===== src/rtl/addsub_arbiter.sv =====
// Round-robin arbiter sharing one 4-bit adder/subtractor among NUM_REQ clients.
// Optional macro ADDSUB_ARB_STATS_EN adds saturating op/overflow counters.

module AdderSub4bit (
  input  logic [3:0] a,
  input  logic [3:0] b,
  input  logic       m,
  output logic [3:0] y,
  output logic       ovf
);

  logic [3:0] bx;
  logic [3:0] lo;
  logic [4:0] full;

  assign bx   = b ^ {4{m}};
  assign lo   = {1'b0, a[2:0]} + {1'b0, bx[2:0]} + {3'b000, m};
  assign full = {1'b0, a} + {1'b0, bx} + {4'b0000, m};
  assign y    = full[3:0];
  // carry out of bit 3 xor carry into bit 3
  assign ovf  = full[4] ^ lo[3];

endmodule

module addsub_arbiter #(
  parameter int NUM_REQ = 2,
  parameter int ID_W    = 2
) (
  input  logic                 clk,
  input  logic                 rst_n,
  input  logic [NUM_REQ-1:0]   req_valid,
  output logic [NUM_REQ-1:0]   req_ready,
  input  logic [4*NUM_REQ-1:0] req_a,
  input  logic [4*NUM_REQ-1:0] req_b,
  input  logic [NUM_REQ-1:0]   req_m,
  output logic                 rsp_valid,
  input  logic                 rsp_ready,
  output logic [ID_W-1:0]      rsp_id,
  output logic [3:0]           rsp_y,
`ifdef ADDSUB_ARB_STATS_EN
  output logic                 rsp_ovf,
  output logic [15:0]          op_count,
  output logic [15:0]          ovf_count
`else
  output logic                 rsp_ovf
`endif
);

  typedef enum logic [1:0] {
    IDLE = 2'd0,
    EXEC = 2'd1,
    RESP = 2'd2
  } state_t;

  localparam logic [ID_W:0]   NW   = (ID_W+1)'(NUM_REQ);
  localparam logic [ID_W-1:0] LAST = ID_W'(NUM_REQ - 1);

  state_t state, state_nx;

  logic [ID_W-1:0] ptr;
  logic [3:0]      op_a;
  logic [3:0]      op_b;
  logic            op_m;
  logic [ID_W-1:0] op_id;

  logic            grant_ok;
  logic [ID_W-1:0] grant_idx;
  logic [ID_W:0]   best_d;
  logic [ID_W:0]   iw;
  logic [ID_W:0]   pw;
  logic [ID_W:0]   d;

  logic [3:0]      sel_a;
  logic [3:0]      sel_b;
  logic            sel_m;

  logic [3:0]      alu_y;
  logic            alu_ovf;
  logic            take;
  logic            rsp_hs;

  // Pick the valid requester closest to ptr in ascending, wrapping order.
  always_comb begin
    grant_ok  = 1'b0;
    grant_idx = '0;
    best_d    = NW;
    pw        = {1'b0, ptr};
    iw        = '0;
    d         = '0;
    for (int i = 0; i < NUM_REQ; i++) begin
      iw = (ID_W+1)'(i);
      d  = (iw >= pw) ? (iw - pw) : (iw + NW - pw);
      if (req_valid[i] && (d < best_d)) begin
        best_d    = d;
        grant_ok  = 1'b1;
        grant_idx = ID_W'(i);
      end
    end
  end

  always_comb begin
    sel_a = '0;
    sel_b = '0;
    sel_m = 1'b0;
    for (int i = 0; i < NUM_REQ; i++) begin
      if (grant_idx == ID_W'(i)) begin
        sel_a = req_a[4*i +: 4];
        sel_b = req_b[4*i +: 4];
        sel_m = req_m[i];
      end
    end
  end

  assign take   = rst_n && (state == IDLE) && grant_ok;
  assign rsp_hs = (state == RESP) && rsp_valid && rsp_ready;

  always_comb begin
    req_ready = '0;
    for (int i = 0; i < NUM_REQ; i++) begin
      req_ready[i] = take && (grant_idx == ID_W'(i));
    end
  end

  always_comb begin
    state_nx = state;
    unique case (state)
      IDLE: if (grant_ok) state_nx = EXEC;
      EXEC: state_nx = RESP;
      RESP: if (rsp_hs) state_nx = IDLE;
      default: state_nx = IDLE;
    endcase
  end

  AdderSub4bit u_alu (
    .a   (op_a),
    .b   (op_b),
    .m   (op_m),
    .y   (alu_y),
    .ovf (alu_ovf)
  );

  always_ff @(posedge clk) begin
    if (!rst_n) begin
      state <= IDLE;
    end else begin
      state <= state_nx;
    end
  end

  always_ff @(posedge clk) begin
    if (!rst_n) begin
      op_a  <= '0;
      op_b  <= '0;
      op_m  <= 1'b0;
      op_id <= '0;
    end else if (take) begin
      op_a  <= sel_a;
      op_b  <= sel_b;
      op_m  <= sel_m;
      op_id <= grant_idx;
    end
  end

  always_ff @(posedge clk) begin
    if (!rst_n) begin
      rsp_valid <= 1'b0;
      rsp_id    <= '0;
      rsp_y     <= '0;
      rsp_ovf   <= 1'b0;
    end else if (state == EXEC) begin
      rsp_valid <= 1'b1;
      rsp_id    <= op_id;
      rsp_y     <= alu_y;
      rsp_ovf   <= alu_ovf;
    end else if (rsp_hs) begin
      rsp_valid <= 1'b0;
    end
  end

  always_ff @(posedge clk) begin
    if (!rst_n) begin
      ptr <= '0;
    end else if (rsp_hs) begin
      ptr <= (rsp_id == LAST) ? '0 : rsp_id + 1'b1;
    end
  end

`ifdef ADDSUB_ARB_STATS_EN
  always_ff @(posedge clk) begin
    if (!rst_n) begin
      op_count  <= '0;
      ovf_count <= '0;
    end else if (rsp_hs) begin
      if (op_count != 16'hFFFF) op_count <= op_count + 1'b1;
      if (rsp_ovf && (ovf_count != 16'hFFFF)) begin
        ovf_count <= ovf_count + 1'b1;
      end
    end
  end
`endif

endmodule


===== config.mk =====
export PLATFORM = ihp-sg13g2
export DESIGN_NAME = addsub_arbiter
export DESIGN_NICKNAME = d
export VERILOG_FILES = /design/src/rtl/addsub_arbiter.sv
export SDC_FILE = /design/constraint.sdc
export NUM_CORES = 1
export LEC_CHECK = 0
export BUFFER_PORTS_ARGS = -buffer_cell sg13g2_buf_2
export CAP_MARGIN = 25
export CORE_UTILIZATION = 46
export DETAILED_ROUTE_END_ITERATION = 6
export PLACE_DENSITY = 0.69
export SLEW_MARGIN = 20
export SYNTH_ARGS = -nofsm -noshare
export SYNTH_HDL_FRONTEND = slang
export SYNTH_HIERARCHICAL = 1
export SYNTH_SLANG_ARGS = --single-unit

===== constraint.sdc =====
create_clock -name clk -period 1.3 [get_ports clk]
set_input_delay 0.26 -clock clk [delete_from_list [all_inputs] [get_ports clk]]
set_output_delay 0.26 -clock clk [all_outputs]
set_load 0.03 [all_outputs]

* After elaboration in Yosys (flattened, before gate mapping) *
Cells that the tools add are included.

word-level totals
  register bits = 23
  output and inout bits = 10
  logic and storage cells = 61
  input bits = 23

operators by class
  bitwise gates (word level) = 2
  add/sub/neg operators = 9
  reductions and logical operators = 12
  eq/ne operators = 6
  muxes and demuxes = 18
  magnitude comparators = 4

operators with widths
  kind                                                        count
  2-to-1 mux 4 bit                                            4
  2-to-1 mux 3 bit                                            3
  logical AND 1 bit                                           8
  2-to-1 mux 1 bit                                            7
  == test 2 x 1 -> 1 bit, second input constant               3
  2-to-1 mux 2 bit                                            3
  case mux 2 bit (3 select lines)                             1
  subtractor 1 x 2 -> 3 bit, first input constant             2
  subtractor 2 x 2 -> 3 bit, first input constant             2
  adder 4 x 4 -> 5 bit                                        1
  adder 5 x 1 -> 5 bit                                        1
  adder 3 x 3 -> 4 bit                                        1
  adder 4 x 1 -> 4 bit                                        1
  >= comparator 1 x 2 -> 1 bit, first input constant          2
  zero test 2 bit                                             2
  inequality test 2 bit, second input constant                2
  XOR 4 bit                                                   1
  less-than comparator 3 x 2 -> 1 bit, second input constant  1
  less-than comparator 3 bit                                  1
  adder 2 x 1 -> 2 bit, second input constant                 1
  == test 2 bit, second input constant                        1
  AND reduction 2 bit                                         1
  nonzero test 2 bit                                          1
  XOR 1 bit                                                   1

* Logic depth before layout (Yosys ltp) *
  depth after elaboration = 11
  gate-level depth with buffers = 8
  depth with buffers taken out = 8

* Hierarchy *
Netlist, hierarchy kept.

by module, submodules not included
  module          seq. area each (µm²)  instances  cells an instance  area each (µm²)
  addsub_arbiter  979.8                 1          122                2,044.8
  AdderSub4bit    0.0                   1          41                 466.2

* Worst setup path before layout *
No wires, ideal clock.

  kind = register to register
  from = register op_a[1]
  to = register rsp_y[3]
  cell stages (with the launch flop) = 9
  path buffers = 0
  slack = 0.171 ns
  clock period less this slack = 1.129 ns
  setup time = 0.126 ns
  arrival time = 1.003 ns
  required time = 1.174 ns
  path through = dfrbpq_1 > and2_1 > o21ai_1 > nand4_1 > and2_1 > a22oi_1 > xnor2_1 > nand2_1 > a21oi_1

between the ends
  longest elaborated chain between the ends = 2

RTL lines
  item                    line  RTL
  from (decl)             61    logic [3:0] op_a;
  from (signal assigned)  157   op_a <= sel_a;
  adder 4 x 4 -> 5 bit    18    assign full = {1'b0, a} + {1'b0, bx} + {4'b0000, m};
  adder 5 x 1 -> 5 bit    18
  named net alu_y[3]      77    logic [3:0] alu_y;
  to (signal assigned)    173   rsp_y <= alu_y;
  to (decl)               39    output logic [3:0] rsp_y,

The timed path passes the listed nets, and every way through them passes these cells.
A chain may end at the register's enable or synchronous reset.

* Worst setup path after layout *
  from = register op_a[1]
  to = register rsp_ovf

between the ends
  longest elaborated chain between the ends = 3
  elaborated cells between the ends (all ways) = 5
  classes of those cells = add/sub: 4; bitwise: 1

RTL lines
  item                                                          line    RTL
  adder 4 x 4 -> 5 bit or adder 3 x 3 -> 4 bit (tied branches)  18, 17
  adder 5 x 1 -> 5 bit or adder 4 x 1 -> 4 bit (tied branches)  18, 17
  XOR 1 bit (*)                                                 21      assign ovf = full[4] ^ lo[3];
  named net alu_ovf                                             78      logic alu_ovf;
  to (signal assigned)                                          174     rsp_ovf <= alu_ovf;
  to (decl)                                                     45      output logic rsp_ovf

The timed path passes the listed nets; every way through them passes the cells marked *.

==> results.yml <==
status:
  status: "complete, no violations"
layout:
  final_util_pct: 56.07
  fillers: 324
  nNetsFinal: 245
  instances_no_fill: 220
  diodes: 0
  layout-drive-gt1-share_pct: 19.09
  area_growth_pct: 17.77
pwr:
  power_mw: 1.618
  ir_drop_mv: 11.38
  p_per_area_nw_per_um2: 547.0
  leakagePower_nw: 152.5
logic_synthesis:
  synth.distinct_cells: 31
  ys_warn_count: 4
  synth_cells: 163
  synth_seq_cells: 20
  synth-seq-area-share_pct: 39.02
  synth.avg_cell_area_sq_um: 15.41
  synth_area_sq_um: 2511
routing:
  drt-vias-per-instance: 5.818
  wl_um: 4730
  drt_iter0_drc: 105
  dr.pass1.iters: 4
  vias: 1280
  wl_per_cell_um: 21.50
  drc: 0
  detail-route-antenna-nets: 0
clock_network:
  clk_pin_slew_ps: 40
  cts_tree: "done"
  htreeDepth: 2
  clock_latency_ps: 190
  cts_root_buffer: "buf_4"
  clockBufferDepth: 2
  clock_sinks: 20
  cts_buffers: 5
sta:
  hold_violations: 0
  final.period_utilization_pct: 95.54
  slew_viol_final: 0
  relSlewSlack_pct: 93.27
  fmax_mhz: 805.1
  finalSetupViolations: 0
  drv_fanout: 0
  period_needed_ps: 1242
  skew_ps: 2.967
  tightest_slew_ps: 168.7
floorplan:
  start_util_pct: 47.61
  die_y_um: 108.9
  dieWidth_um: 108.9
  fp-row-count: 19
  nWellTaps: 0
  fp.coreArea_sq_um: 5274
  io-pin-count: 33
  die-area_sq_um: 11860
critical_path:
  worst_setup_path_end_kind: "flop"
  cp_num_buf_inv: 1
  arrival_ps: 1310
  cp_top_family: "simple AND/OR/NAND/NOR gates"
  path_cells: "and2_1 > o21ai_1 > nand4_1 > buf_1 > nor2b_1 > or2_1 > mux2_1 > nand2_1 > a21oi_1"
  start_kind: "flop"
  path_class: "flop to flop"
  critPathRequiredTime_ps: 1360
  crit_fanout: 6
  cp_slowest_cell: "dfrbpq_2"
  max_stage_delay_ps: 210
place:
  portBuffers: 31
  place_hpwl_um: 3815
  routabilityCongestion: 0.5673
  dp.cells: 214
global_route:
  grt_pass1_vias: 1362
  grt_pass1_wl_um: 7941
  track_usage_pct: 5.857
  grt_overflow_total: 0
  grt_antenna_before_repair: 0
  grt_max_degree: 9
run:
  maxCapViolCount: 0
min_path:
  hp-class: "input pin to flop"
cell usage in the layout, fill, tap and decap left out:
| master | Yosys | final |
|---|---|---|
| a21o_1 | 11 | 11 |
| a21oi_1 | 12 | 12 |
| a22oi_1 | 2 | 2 |
| and2_1 | 3 | 3 |
| and3_1 | 1 | 1 |
| and4_1 | 10 | 10 |
| buf_1 | 3 | 14 |
| buf_2 | 3 | 31 |
| buf_4 | 4 | 5 |
| dfrbpq_1 | 20 | 16 |
| dfrbpq_2 | 0 | 4 |
| inv_1 | 12 | 12 |
| mux2_1 | 2 | 2 |
| nand2_1 | 10 | 10 |
| nand2b_1 | 11 | 11 |
| nand3_1 | 2 | 2 |
| nand3b_1 | 2 | 2 |
| nand4_1 | 10 | 10 |
| nor2_1 | 2 | 2 |
| nor2_2 | 1 | 1 |
| nor2b_1 | 7 | 7 |
| nor2b_2 | 1 | 1 |
| nor3_1 | 2 | 2 |
| o21ai_1 | 5 | 5 |
| or2_1 | 3 | 3 |
| or3_1 | 1 | 1 |
| or4_1 | 9 | 9 |
| tiehi | 1 | 20 |
| tielo | 1 | 1 |
| xnor2_1 | 5 | 5 |
| xor2_1 | 5 | 5 |
area by class of cell:
cell class	instances	area, sq um	share of cell area (%)
Multi-Input combinational cell	117	1297	43.87
Sequential cell	20	987.0	33.37
Timing Repair Buffer	45	382.8	12.94
Tie cell	21	152.4	5.153
Clock buffer	5	72.58	2.454
Inverter	12	65.32	2.209
registers in the layout, summed over array words and instances, names as in the netlist:
name,count
op_a,4
op_b,4
op_id,1
op_m,1
ptr,1
rsp_id,1
rsp_ovf,1
rsp_valid,1
rsp_y,4
state,2
worst reg2reg max path, stage by stage (launching register included):
cell	delay [ps]
dfrbpq_2	210
and2_1	90
o21ai_1	150
nand4_1	190
buf_1	120
nor2b_1	70
or2_1	100
mux2_1	90
nand2_1	50
a21oi_1	60
Yosys cell counts, drive strengths merged:
cell type / instances / area (sq um)
a21o: 11 / 139.7
a21oi: 12 / 108.9
a22oi: 2 / 21.70
and2: 3 / 27.22
and3: 1 / 12.70
and4: 10 / 145.2
buf: 12 / 154.2
dfrbpq: 20 / 979.8
inv: 12 / 65.32
mux2: 2 / 36.29
nand2: 10 / 72.58
nand2b: 11 / 99.79
nand3: 2 / 18.14
nand3b: 2 / 25.40
nand4: 10 / 108.9
nor2: 3 / 25.40
nor2b: 8 / 76.20
nor3: 2 / 18.14
o21ai: 5 / 45.36
or2: 3 / 27.22
or3: 1 / 12.70
or4: 9 / 130.6
tiehi: 1 / 7.258
tielo: 1 / 7.258
xnor2: 5 / 72.58
xor2: 5 / 72.58
where the power goes:
group	switching, mW	internal [mW]	total [mW]
clock	0.138	0.141	0.279
sequential	0.0452	0.917	0.962
combinational	0.188	0.189	0.377
repair_timing:
action                                 CTS  global route
setup endpoints to repair                0             2
endpoints found under the hold margin    0             0
setup buffers                            0             1
resized for setup                        0             4
hold buffers                             0             0
cells by family after synthesis:
kind of cell	count (synthesis)	synth area share [%]
muxes	2	1.445
xor gates and xnor gates	10	5.781
buffers and inverters	24	8.743
DFF	20	39.02
other	2	0.5781
AOI/OAI and AO/OA	30	12.57
and+or+nand+nor	75	31.87
per-stage QoR:
stage	worst slack (ps)	cell area, sq um	TNS (ps)	hold slack (ps)
after floorplan	171.3	2649	0	274.2
after global placement	106.4	2870	0	292.0
after detailed placement	48.93	2870	0	304.9
after CTS	8.166	2943	0	265.7
after global routing	-12.62	2957	-12.62	271.6
final	57.99	2957	0	267.8
path summary, 6_finish.rpt:
| path | start | to | slack (ps) | cells after the start |
|---|---|---|---|---|
| worst max-delay path | op_a[1] | rsp_ovf | 60 | 9 |
| worst min-delay path | rst_n | op_a[0] | 270 | 2 |
| worst max register to register | op_a[1] | rsp_ovf | 60 | 9 |
| worst min register to register | rsp_y[0] | rsp_y[0] | 310 | 2 |
routing by layer:
layer / routed length, um / share of wire [%] / global-route usage (%) / vias up
Metal1: - / - / - / 683
Metal2: 2576 / 54 / 15.56 / 567
Metal3: 2056 / 43 / 8.794 / 30
Metal4: 97 / 2.1 / 0 / 0
Metal5: 0 / 0 / 0 / -
Power figures use the tool's default switching activity.
